--- src/rtl/uart_rx_fsm.sv ---
// ---------------------------------------------------------------------------
// uart_rx_fsm
//
// 8N1 UART receiver (LSB first, idle-high line). The raw line is passed
// through a two-flop synchronizer, and the FSM watches only the synchronized
// copy. An internal baud counter times each bit and samples it in the middle
// of the bit period. Each correctly framed byte is presented on rx_data with a
// one-cycle rx_valid strobe. A bad stop bit produces one frame_error strobe.
// Byte and newline counters track the transmitter's data/line counters, so a
// loopback checker can compare the two sides directly.
//
// Optional feature macro: RX_FRAME_ERR_COUNT_EN
//   When defined, this adds the frame_err_count output. It is a saturating
//   count of frame_error strobes, and both rst and clear_counters zero it.
//
// Ports
//   system_clock    in   1   single clock for all logic
//   rst             in   1   synchronous, active-high reset
//   rx              in   1   asynchronous serial input, idle high
//   clear_counters  in   1   synchronous clear of the counters
//   rx_data         out  8   last correctly framed byte
//   rx_valid        out  1   one-cycle strobe when rx_data updates
//   frame_error     out  1   one-cycle strobe on a bad stop bit
//   busy            out  1   FSM is not in IDLE
//   byte_counter    out  17  good bytes received (wraps)
//   line_counter    out  8   good bytes equal to NEWLINE_CHAR (wraps)
//   frame_err_count out  8   saturating frame error count (macro only)
//
// State table
//   state     | meaning
//   IDLE      | line idle, waiting for a falling edge on rxs
//   START     | timing half a bit to re-check the start bit (glitch filter)
//   DATA      | sampling the 8 data bits at mid-bit, LSB first
//   STOP      | sampling the stop bit; this decides good frame or error
//   WAIT_IDLE | after a framing error, waiting for the line to return high
// ---------------------------------------------------------------------------
module uart_rx_fsm #(
  parameter int          CLKS_PER_BIT = 868,
  parameter logic [7:0]  NEWLINE_CHAR = 8'h0A
) (
  input  logic        system_clock,
  input  logic        rst,
  input  logic        rx,
  input  logic        clear_counters,
  output logic [7:0]  rx_data,
  output logic        rx_valid,
  output logic        frame_error,
  output logic        busy,
  output logic [16:0] byte_counter,
  output logic [7:0]  line_counter
`ifdef RX_FRAME_ERR_COUNT_EN
  ,
  output logic [7:0]  frame_err_count
`endif
);

  localparam int CNT_W = $clog2(CLKS_PER_BIT);

  // START waits half a bit so that every later sample lands at mid-bit.
  localparam logic [CNT_W-1:0] HALF_LAST = CNT_W'(CLKS_PER_BIT / 2 - 1);
  localparam logic [CNT_W-1:0] BIT_LAST  = CNT_W'(CLKS_PER_BIT - 1);

  typedef enum logic [2:0] {
    IDLE      = 3'd0,
    START     = 3'd1,
    DATA      = 3'd2,
    STOP      = 3'd3,
    WAIT_IDLE = 3'd4
  } state_t;

  state_t            state_q, state_d;
  logic [CNT_W-1:0]  baud_q, baud_d;
  logic [2:0]        bit_idx_q, bit_idx_d;
  logic [7:0]        shift_q, shift_d;
  logic              rx_meta_q, rx_meta_d;
  logic              rxs_q, rxs_d;
  logic [7:0]        rx_data_q, rx_data_d;
  logic              rx_valid_q, rx_valid_d;
  logic              frame_error_q, frame_error_d;
  logic              busy_q, busy_d;
  logic [16:0]       byte_counter_q, byte_counter_d;
  logic [7:0]        line_counter_q, line_counter_d;
  logic              good_frame;
  logic              bad_frame;

  // Two-flop synchronizer for the asynchronous line.
  always_comb begin
    rx_meta_d = rx;
    rxs_d     = rx_meta_q;
  end

  // Next-state logic and registered outputs.
  always_comb begin
    state_d       = state_q;
    baud_d        = baud_q;
    bit_idx_d     = bit_idx_q;
    shift_d       = shift_q;
    rx_data_d     = rx_data_q;
    rx_valid_d    = 1'b0;
    frame_error_d = 1'b0;
    good_frame    = 1'b0;
    bad_frame     = 1'b0;

    unique case (state_q)
      IDLE: begin
        if (!rxs_q) begin
          state_d = START;
          baud_d  = '0;
        end
      end

      START: begin
        if (baud_q == HALF_LAST) begin
          if (!rxs_q) begin
            state_d   = DATA;
            baud_d    = '0;
            bit_idx_d = 3'd0;
          end else begin
            // The line went high before mid-bit. Treat it as a glitch.
            state_d = IDLE;
          end
        end else begin
          baud_d = baud_q + CNT_W'(1);
        end
      end

      DATA: begin
        if (baud_q == BIT_LAST) begin
          baud_d             = '0;
          shift_d[bit_idx_q] = rxs_q;
          bit_idx_d          = bit_idx_q + 3'd1;
          if (bit_idx_q == 3'd7) begin
            state_d = STOP;
          end
        end else begin
          baud_d = baud_q + CNT_W'(1);
        end
      end

      STOP: begin
        if (baud_q == BIT_LAST) begin
          baud_d = '0;
          if (rxs_q) begin
            rx_data_d  = shift_q;
            rx_valid_d = 1'b1;
            good_frame = 1'b1;
            state_d    = IDLE;
          end else begin
            frame_error_d = 1'b1;
            bad_frame     = 1'b1;
            state_d       = WAIT_IDLE;
          end
        end else begin
          baud_d = baud_q + CNT_W'(1);
        end
      end

      WAIT_IDLE: begin
        // A held-low line or a break stays here, so it gives only one error.
        if (rxs_q) begin
          state_d = IDLE;
        end
      end

      default: begin
        state_d = IDLE;
      end
    endcase

    // clear_counters takes priority over an increment in the same cycle.
    byte_counter_d = byte_counter_q;
    line_counter_d = line_counter_q;
    if (clear_counters) begin
      byte_counter_d = '0;
      line_counter_d = '0;
    end else if (good_frame) begin
      byte_counter_d = byte_counter_q + 17'd1;
      if (shift_q == NEWLINE_CHAR) begin
        line_counter_d = line_counter_q + 8'd1;
      end
    end

    busy_d = (state_d != IDLE);
  end

  always_ff @(posedge system_clock) begin
    if (rst) begin
      state_q        <= IDLE;
      baud_q         <= '0;
      bit_idx_q      <= 3'd0;
      shift_q        <= 8'h00;
      rx_meta_q      <= 1'b1;
      rxs_q          <= 1'b1;
      rx_data_q      <= 8'h00;
      rx_valid_q     <= 1'b0;
      frame_error_q  <= 1'b0;
      busy_q         <= 1'b0;
      byte_counter_q <= '0;
      line_counter_q <= '0;
    end else begin
      state_q        <= state_d;
      baud_q         <= baud_d;
      bit_idx_q      <= bit_idx_d;
      shift_q        <= shift_d;
      rx_meta_q      <= rx_meta_d;
      rxs_q          <= rxs_d;
      rx_data_q      <= rx_data_d;
      rx_valid_q     <= rx_valid_d;
      frame_error_q  <= frame_error_d;
      busy_q         <= busy_d;
      byte_counter_q <= byte_counter_d;
      line_counter_q <= line_counter_d;
    end
  end

  assign rx_data      = rx_data_q;
  assign rx_valid     = rx_valid_q;
  assign frame_error  = frame_error_q;
  assign busy         = busy_q;
  assign byte_counter = byte_counter_q;
  assign line_counter = line_counter_q;

`ifdef RX_FRAME_ERR_COUNT_EN
  logic [7:0] frame_err_count_q, frame_err_count_d;

  // Saturating count: holds at 0xFF instead of wrapping.
  always_comb begin
    frame_err_count_d = frame_err_count_q;
    if (clear_counters) begin
      frame_err_count_d = 8'h00;
    end else if (bad_frame && (frame_err_count_q != 8'hFF)) begin
      frame_err_count_d = frame_err_count_q + 8'd1;
    end
  end

  always_ff @(posedge system_clock) begin
    if (rst) begin
      frame_err_count_q <= 8'h00;
    end else begin
      frame_err_count_q <= frame_err_count_d;
    end
  end

  assign frame_err_count = frame_err_count_q;
`endif

endmodule

--- config.mk ---
export PLATFORM = asap7
export DESIGN_NAME = uart_rx_fsm
export DESIGN_NICKNAME = d
export VERILOG_FILES = /design/src/rtl/uart_rx_fsm.sv
export SDC_FILE = /design/constraint.sdc
export NUM_CORES = 1
export LEC_CHECK = 0
export ABC_AREA = 1
export ABC_CLOCK_PERIOD_IN_PS = 1270
export BUFFER_PORTS_ARGS = -buffer_cell BUFx2_ASAP7_75t_R
export CORE_UTILIZATION = 40
export CORNER = WC
export CTS_BUF_LIST = BUFx4_ASAP7_75t_R
export CTS_CLUSTER_SIZE = 20
export DETAILED_ROUTE_END_ITERATION = 6
export HOLD_SLACK_MARGIN = 3.0
export SLEW_MARGIN = 20
export SYNTH_ARGS = -nofsm -noshare
export SYNTH_HDL_FRONTEND = slang
export SYNTH_SLANG_ARGS = --single-unit
--- constraint.sdc ---
# times in ps, capacitances in fF
create_clock -name system_clock -period 1270 [get_ports system_clock]
set_input_delay 190.5 -clock system_clock [delete_from_list [all_inputs] [get_ports system_clock]]
set_output_delay 190.5 -clock system_clock [all_outputs]
set_load 2 [all_outputs]
==> results of run 1 <==
## layer usage
metal / up-vias / GRT usage, %
M1: 1542 / -
M2: 1982 / 14.7
M3: 113 / 12.6
M4: 34 / 2.50
M5: 0 / 2.25
M6: 0 / 0
M7: - / 0
## kinds of logic after synthesis
kind of cell	after synthesis	synth area share (%)
flops	62	31.7
compound gates	107	20.7
buf+inv	105	11.8
simple gates	176	32.1
xor+xnor	13	3.66
## power breakdown
group | switching (mW) | internal, mW | total [mW]
clock | 0.0167 | 0.0112 | 0.0279
sequential | 0.000237 | 0.0456 | 0.0460
combinational | 0.00241 | 0.00110 | 0.00411
## synthesized netlist by cell type, drive strengths merged
cell / number
OA21: 17
AOI21: 34
AND3: 17
NAND2: 59
AND2: 18
OR4: 2
XOR2: 13
AO21: 18
OAI21: 29
NOR2: 43
BUF: 21
NAND3: 10
OR3: 7
AND4: 8
DFFHQN: 62
INV: 84
AOI211: 1
AND5: 3
OR2: 1
NOR3: 8
OA211: 8
## final cells by class
cell class,count,area (um^2)
Fill cell,736,76.4
Inverter,84,3.91
Tap cell,86,2.51
Sequential cell,62,18.1
Timing Repair Buffer,46,3.51
Clock inverter,6,0.394
Clock buffer,9,0.919
Multi-Input combinational cell,296,32.2
## final timing paths
kind                                    endpoint  slack, ps  cells past startpoint
worst min-delay path                       rxs_q         68                      1
worst max register to register   line_counter[2]        800                      9
worst min register to register             rxs_q         68                      1
worst max-delay path            byte_counter[16]        760                      5
## through the flow
stage / power, mW / util (%) / setup WS [ps]
detailed placement: 0.0518 / 43.2 / 625
finish: 0.0780 / 44.6 / 760
global route: 0.0807 / 44.6 / 734
CTS: 0.0787 / 44.2 / 722
global placement: 0.0518 / 43.2 / 636
floorplan: 0.0514 / - / 819
## flip-flops by register name, summed over array words and instances, names as in the netlist, 3 cells and up
name          count
rx_data           8
state_q           3
shift_q           8
byte_counter     17
line_counter      8
baud_q           10
bit_idx_q         3
==> run_results.csv, run 1 <==
group,metric,value,unit
run_status,status,"finished clean",
clocking,cts-htree-levels,3,
worst_setup_path,r2r-start,"baud_q[1]",
clocking,clk_pin_slew,32,ps
cells_and_area,nets,503,
cells_and_area,diodes,0,
floorplan,ioPinCount,40,
worst_setup_path,path_buf_inv,3,
worst_setup_path,setup.worst_path.start,"rst",
routing,wl_m3,472,um
worst_setup_path,crit_type,"in -> reg",
sta,maxSlewHeadroom,26.3,%
job,drv_cap,0,
floorplan,die_x,13.9,um
worst_hold_path,hold_class,"reg -> reg",
yosys,syn_area_per_cell,0.123,um^2
floorplan,coreArea,138,um^2
global_routing,overflow,0,
sta,fmax,1960,MHz
yosys,syn-cell-area,57.0,um^2
sta,worst_hold_slack,68.4,ps
global_routing,grt_pass1_vias,3583,
sta,hold_violations,0,
place,port_buffers,39,
clocking,cts_tree,"done",
clocking,numCtsBuffers,9,
routing,wl,975,um
routing,drc_errors,0,
worst_setup_path,path_delay_family,"buffers and inverters",
yosys,synth.distinct_cells,35,
worst_hold_path,hold_path.startpoint,"rx_meta_q",
clocking,cts_setup_buffers,0,
floorplan,initial_utilization,41.3,%
sta,worst_slew_pin_slew,236,ps
routing,drtAntennaViolNets,0,
yosys,synth_area_leader_cell,"DFFHQNx1",
cells_and_area,layout_commonest_cell,"INVx1",
floorplan,fp.dieH,13.9,um
yosys,synthesis.nets,467,
power,ir_worst_vdd,499,uV
clocking,clock_path_buffers,2,
yosys,synth-seq-cells,62,
worst_setup_path,cp_slowest_cell,"NOR2x1",
routing,top_layer_used,"M5",
sta,setup_tns,0,ps
cells_and_area,design_area,61.5,um^2
routing,routed-wl-m4,65,um
clocking,ctsHoldBuffers,0,
clocking,clk_latency,92,ps
cells_and_area,final_cell_mix,"INVx1 (73), DFFHQNx1 (62), NAND2x1 (53), BUFx2 (41), NOR2x1 (39)",
routing,wl_m2,409,um
sta,setup_viol,0,
clocking,cts_root_buf,"BUFx4",
worst_setup_path,crit_top_cell,"BUFx2",
worst_setup_path,crit_required,1353,ps
sta,post-route-period-util,40.2,%
worst_setup_path,max_stage_delay,107,ps
yosys,syn_inst,463,
yosys,synth_top_cell_area_share,31.7,%
yosys,ys_warn_count,1,
clocking,cts-resized-gates,0,
place,place_area,59.6,um^2
yosys,yosysSeqAreaShare,31.7,%
place,dp_cells,569,
routing,drt_pass1_iterations,2,
worst_setup_path,setup.worst_path.start_class,"primary input",
routing,num_vias,3671,
sta,post-route-min-period,510,ps
floorplan,dieArea,194,um^2
sta,fin_skew,6.90,ps
routing,routed_via_density,6.23,
global_routing,grt_pass1_wl,1640,um
global_routing,grt_max_degree,21,
routing,initialDrtViolationCount,69,
floorplan,rows,43,
cells_and_area,drive_above_1_share,29.0,%
cells_and_area,instances_no_fill,589,
cells_and_area,areaGrowthSynthToFinish,7.93,%
power,powerDensity,1270,mW/mm^2
power,p_leak,789,nW
worst_setup_path,end_kind,"flop",
global_routing,track_usage,6.55,%
worst_setup_path,crit_path_max_fanout,19,
clocking,clock_sinks,62,
worst_setup_path,crit_chain,"BUFx2 -> NOR2x1 -> INVx1 -> BUFx2 -> AOI21x1",
sta,maxSlewViolCount,0,
sta,rsz0062_at_grt,"no",
worst_setup_path,worstPathArrival,593,ps
yosys,netlist_top_cells_area,"DFFHQNx1 (32%), NAND2x1 (8.1%), AOI21x1 (7.0%), NOR2x1 (6.0%), OAI21x1 (5.9%)",
routing,wire_per_inst,1.66,um
place,hpwl,733,um
place,place_congestion,0.532,
(Power assumes the default switching activity.)
==> run 2, diff against run 1 <==
--- a/config.mk
+++ b/config.mk
@@ -6,7 +6,7 @@
 export NUM_CORES = 1
 export LEC_CHECK = 0
 export ABC_AREA = 1
-export ABC_CLOCK_PERIOD_IN_PS = 1270
+export ABC_CLOCK_PERIOD_IN_PS = 430
 export BUFFER_PORTS_ARGS = -buffer_cell BUFx2_ASAP7_75t_R
 export CORE_UTILIZATION = 40
 export CORNER = WC
==> constraint.sdc (replaced) <==
# times in ps, capacitances in fF
create_clock -name system_clock -period 430 [get_ports system_clock]
set_input_delay 64.5 -clock system_clock [delete_from_list [all_inputs] [get_ports system_clock]]
set_output_delay 64.5 -clock system_clock [all_outputs]
set_load 2 [all_outputs]
==> run_results.csv, run 2 (synthesized netlist as in run 1, its figures left out) <==
group,metric,value,unit
cells_and_area,fill_cells,733,
worst_setup_path,crit_type,"reg -> reg",
clocking,cts_tree,"done",
sta,worst_slew_pin_slew,148,ps
power,p_leak,823,nW
clocking,clock_path_buffers,2,
sta,rsz0062_at_grt,"yes",
clocking,cts_root_buf,"BUFx4",
job,drv_cap,0,
global_routing,grt_pass1_wl,1640,um
cells_and_area,largest_register_ffs,17,
clocking,cts-htree-levels,3,
worst_hold_path,hold_class,"in -> reg",
floorplan,die_x,13.9,um
power,powerDensity,3710,mW/mm^2
floorplan,coreArea,138,um^2
sta,fin_skew,6.17,ps
routing,num_vias,3791,
floorplan,dieArea,194,um^2
cells_and_area,instances_no_fill,609,
sta,worst_hold_slack,30.5,ps
power,fin_total_pwr,234,uW
clocking,numCtsBuffers,9,
floorplan,rows,43,
routing,wl,1010,um
sta,setup_tns,0,ps
cells_and_area,diodes,0,
worst_setup_path,crit_path_max_fanout,6,
routing,drt_pass1_iterations,4,
worst_setup_path,setup.worst_path.start_class,"flop",
clocking,clock_sinks,62,
power,ir_worst_vdd,1330,uV
routing,wire_per_inst,1.65,um
cells_and_area,areaGrowthSynthToFinish,10.6,%
sta,maxSlewViolCount,0,
floorplan,ioPinCount,40,
clocking,clk_pin_slew,33,ps
clocking,clk_latency,92,ps
sta,fmax,2410,MHz
routing,drc_errors,0,
place,port_buffers,39,
sta,post-route-period-util,96.5,%
worst_setup_path,crit_required,503,ps
global_routing,overflow,0,
cells_and_area,nets,523,
cells_and_area,final_cell_mix,"INVx1 (73), DFFHQNx1 (62), BUFx2 (60), NAND2x1 (53), NOR2x1 (40)",
sta,maxSlewHeadroom,53.7,%
sta,post-route-min-period,415,ps
sta,hold_violations,0,
cells_and_area,final_core_util,45.7,%
cells_and_area,drive_above_1_share,31.5,%
floorplan,initial_utilization,41.3,%
routing,routed_via_density,6.22,
run_status,status,"finished clean",
place,hpwl,766,um
cells_and_area,layout_commonest_cell,"INVx1",
sta,setup_viol,0,
worst_setup_path,worstPathArrival,488,ps
routing,initialDrtViolationCount,51,
worst_setup_path,end_kind,"flop",
floorplan,fp.dieH,13.9,um
place,dp_cells,586,
global_routing,grt_max_degree,21,
routing,drtAntennaViolNets,0,
global_routing,track_usage,6.55,%
place,place_congestion,0.523,
global_routing,grt_pass1_vias,3547,
[run 2: timing repair]
action,4_1_cts,5_1_grt
hold buffers,1,0
endpoints found under the setup margin,0,19
hold endpoints to repair,1,0
setup buffers,0,5
gates resized for setup,0,1
[run 2: power by group]
group | total (mW) | switching (mW) | internal [mW]
registers | 0.135 | 0.000610 | 0.135
logic | 0.0117 | 0.00744 | 0.00359
clock network | 0.0866 | 0.0520 | 0.0346
[run 2: area by class of cell]
type	instances	area, um^2	share of cell area (%)
Clock buffer	9	0.919	1.46
Clock inverter	6	0.496	0.786
Inverter	84	3.91	6.20
Multi-Input combinational cell	297	32.3	51.2
Sequential cell	62	18.1	28.7
Tap cell	86	2.51	3.98
Timing Repair Buffer	65	4.87	7.73
[run 2: path summary, 6_finish.rpt]
kind / startpoint / slack, ps / cells past startpoint / end
max: baud_q[2] / 15 / 9 / byte_counter[4]
max reg2reg: baud_q[2] / 15 / 9 / byte_counter[4]
min reg2reg: rx_meta_q / 68 / 1 / rxs_q
min: rx / 31 / 3 / rx_meta_q
[run 2: worst max-delay path: stages, from the launching register on]
cell      delay [ps]
DFFHQNx1         104
AND2x4            46
AND4x2            55
NAND2x2           22
INVx4             19
NAND2x2           23
NOR2x2            28
BUFx6f            37
AND2x4            29
OA21x2            29
[run 2: through the flow]
step,setup WS (ps),instance area (um^2)
after detailed placement,9.41,61.0
after CTS,7.11,62.5
after floorplan,9.66,57.0
after global placement,8.06,61.0
final,15.2,63.0
after global routing,-5.24,63.0
[run 2: layer usage]
metal / track usage, % / routed length [um] / up-vias
M7: 0 / 0 / -
M6: 0 / 0 / 0
M5: 2.05 / 24 / 0
M4: 2.40 / 58 / 32
M3: 13.2 / 512 / 131
M2: 14.2 / 410 / 2044
M1: - / - / 1584
==> run 3, diff against run 2 <==
--- a/config.mk
+++ b/config.mk
@@ -14,6 +14,7 @@
 export CTS_CLUSTER_SIZE = 20
 export DETAILED_ROUTE_END_ITERATION = 6
 export HOLD_SLACK_MARGIN = 3.0
+export PLACE_DENSITY = 0.7
 export SLEW_MARGIN = 20
 export SYNTH_ARGS = -nofsm -noshare
 export SYNTH_HDL_FRONTEND = slang
==> run_results.csv, run 3 (synthesized netlist as in run 1, its figures left out) <==
group,metric,value,unit
run_status,status,"finished clean",
cells_and_area,final_cell_mix,"INVx1 (72), DFFHQNx1 (62), BUFx2 (59), NAND2x1 (53), NOR2x1 (40)",
sta,worst_hold_slack,31.0,ps
sta,post-route-period-util,96.4,%
job,drv_cap,0,
cells_and_area,diodes,0,
power,powerDensity,3750,mW/mm^2
cells_and_area,areaGrowthSynthToFinish,11.5,%
worst_setup_path,setup.worst_path.start_class,"flop",
cells_and_area,nets,524,
global_routing,grt_max_degree,21,
routing,wl,983,um
sta,rsz0062_at_grt,"yes",
routing,drtAntennaViolNets,0,
sta,worst_slew_pin_slew,150,ps
worst_setup_path,crit_path_max_fanout,5,
cells_and_area,largest_register_ffs,17,
clocking,clock_path_buffers,2,
clocking,clk_pin_slew,35,ps
worst_setup_path,worstPathArrival,488,ps
floorplan,rows,43,
floorplan,die_x,13.9,um
sta,post-route-min-period,415,ps
floorplan,initial_utilization,41.3,%
sta,setup_viol,0,
sta,hold_violations,0,
routing,routed-wl-m4,51,um
place,place_area,60.9,um^2
power,p_leak,837,nW
routing,initialDrtViolationCount,51,
clocking,cts_root_buf,"BUFx4",
global_routing,track_usage,6.42,%
place,port_buffers,39,
sta,fin_skew,7.11,ps
cells_and_area,design_area,63.5,um^2
floorplan,ioPinCount,40,
sta,fmax,2410,MHz
cells_and_area,layout_commonest_cell,"INVx1",
routing,wl_m2,402,um
routing,top_layer_used,"M5",
floorplan,coreArea,138,um^2
worst_setup_path,crit_type,"reg -> reg",
clocking,clk_latency,93,ps
clocking,clock_sinks,62,
routing,wire_per_inst,1.61,um
place,place_congestion,0.571,
sta,maxSlewHeadroom,53.2,%
worst_setup_path,end_kind,"flop",
routing,wl_m3,496,um
floorplan,dieArea,194,um^2
worst_hold_path,hold_class,"in -> reg",
global_routing,overflow,0,
global_routing,grt_pass1_wl,1620,um
clocking,cts_tree,"done",
cells_and_area,drive_above_1_share,32.2,%
clocking,numCtsBuffers,9,
routing,drc_errors,0,
worst_setup_path,crit_required,503,ps
power,ir_worst_vdd,1120,uV
clocking,cts-htree-levels,3,
routing,num_vias,3775,
global_routing,grt_pass1_vias,3682,
routing,routed_via_density,6.18,
routing,drt_pass1_iterations,4,
sta,maxSlewViolCount,0,
place,hpwl,760,um
floorplan,fp.dieH,13.9,um
==> run 3: through the flow <==
step | total power, mW | setup WS (ps) | utilization (%) | cells | TNS (ps)
6_report | 0.238 | 15.3 | 46.1 | 611 | 0
5_1_grt | 0.245 | -1.43 | 46.1 | 611 | -1.57
4_1_cts | 0.240 | 2.63 | 45.6 | 606 | 0
3_5_place_dp | 0.152 | -12.6 | 44.2 | 585 | -114
3_3_place_gp | 0.152 | -3.52 | 44.2 | 585 | -31.6
2_1_floorplan | 0.150 | 9.66 | - | 463 | 0
==> run 3: cell type report <==
type / instances / area (um^2)
fill: 690 / 74.4
clock buffer: 9 / 0.919
tap: 86 / 2.51
inverter: 84 / 3.95
clock inverter: 7 / 0.612
sequential: 62 / 18.1
timing repair buffer: 65 / 4.94
multi-input combinational: 298 / 32.5
==> run 3: power breakdown <==
group	switching, mW	leakage (nW)	internal [mW]
Clock	0.0550	24.8	0.0361
Combinational	0.00748	656	0.00357
Sequential	0.000668	157	0.134
Total	0.0631	837	0.174
==> run 3: final timing paths <==
check	slack (ps)	depth (start not counted)	start	end
min reg2reg	68	1	rx_meta_q	rxs_q
max reg2reg	15	9	baud_q[3]	byte_counter[12]
max	15	9	baud_q[3]	byte_counter[12]
min	31	3	rx	rx_meta_q
==> run 3: worst max-delay path: stages, from the launching register on <==
cell	delay [ps]
DFFHQNx1	103
AND2x4	45
AND4x2	31
NAND2x2	24
INVx4	19
NAND2x2	37
NOR2x2	43
BUFx3	41
NOR2x1	15
OA21x2	32
==> run 3: timing repair <==
item	4_1_cts	5_1_grt
setup endpoints to repair	12	29
gates cloned	0	2
setup buffers	4	3
gates resized for setup	1	4
hold buffers	1	0
pin swaps	1	5
endpoints found under the hold margin	1	0
==> run 3: per-layer routing <==
layer	global-route usage, %	vias to the layer above
M3	13.1	133
M1	-	1587
M5	2.59	0
M6	0	0
M2	13.8	2021
M4	1.78	34
M7	0	-
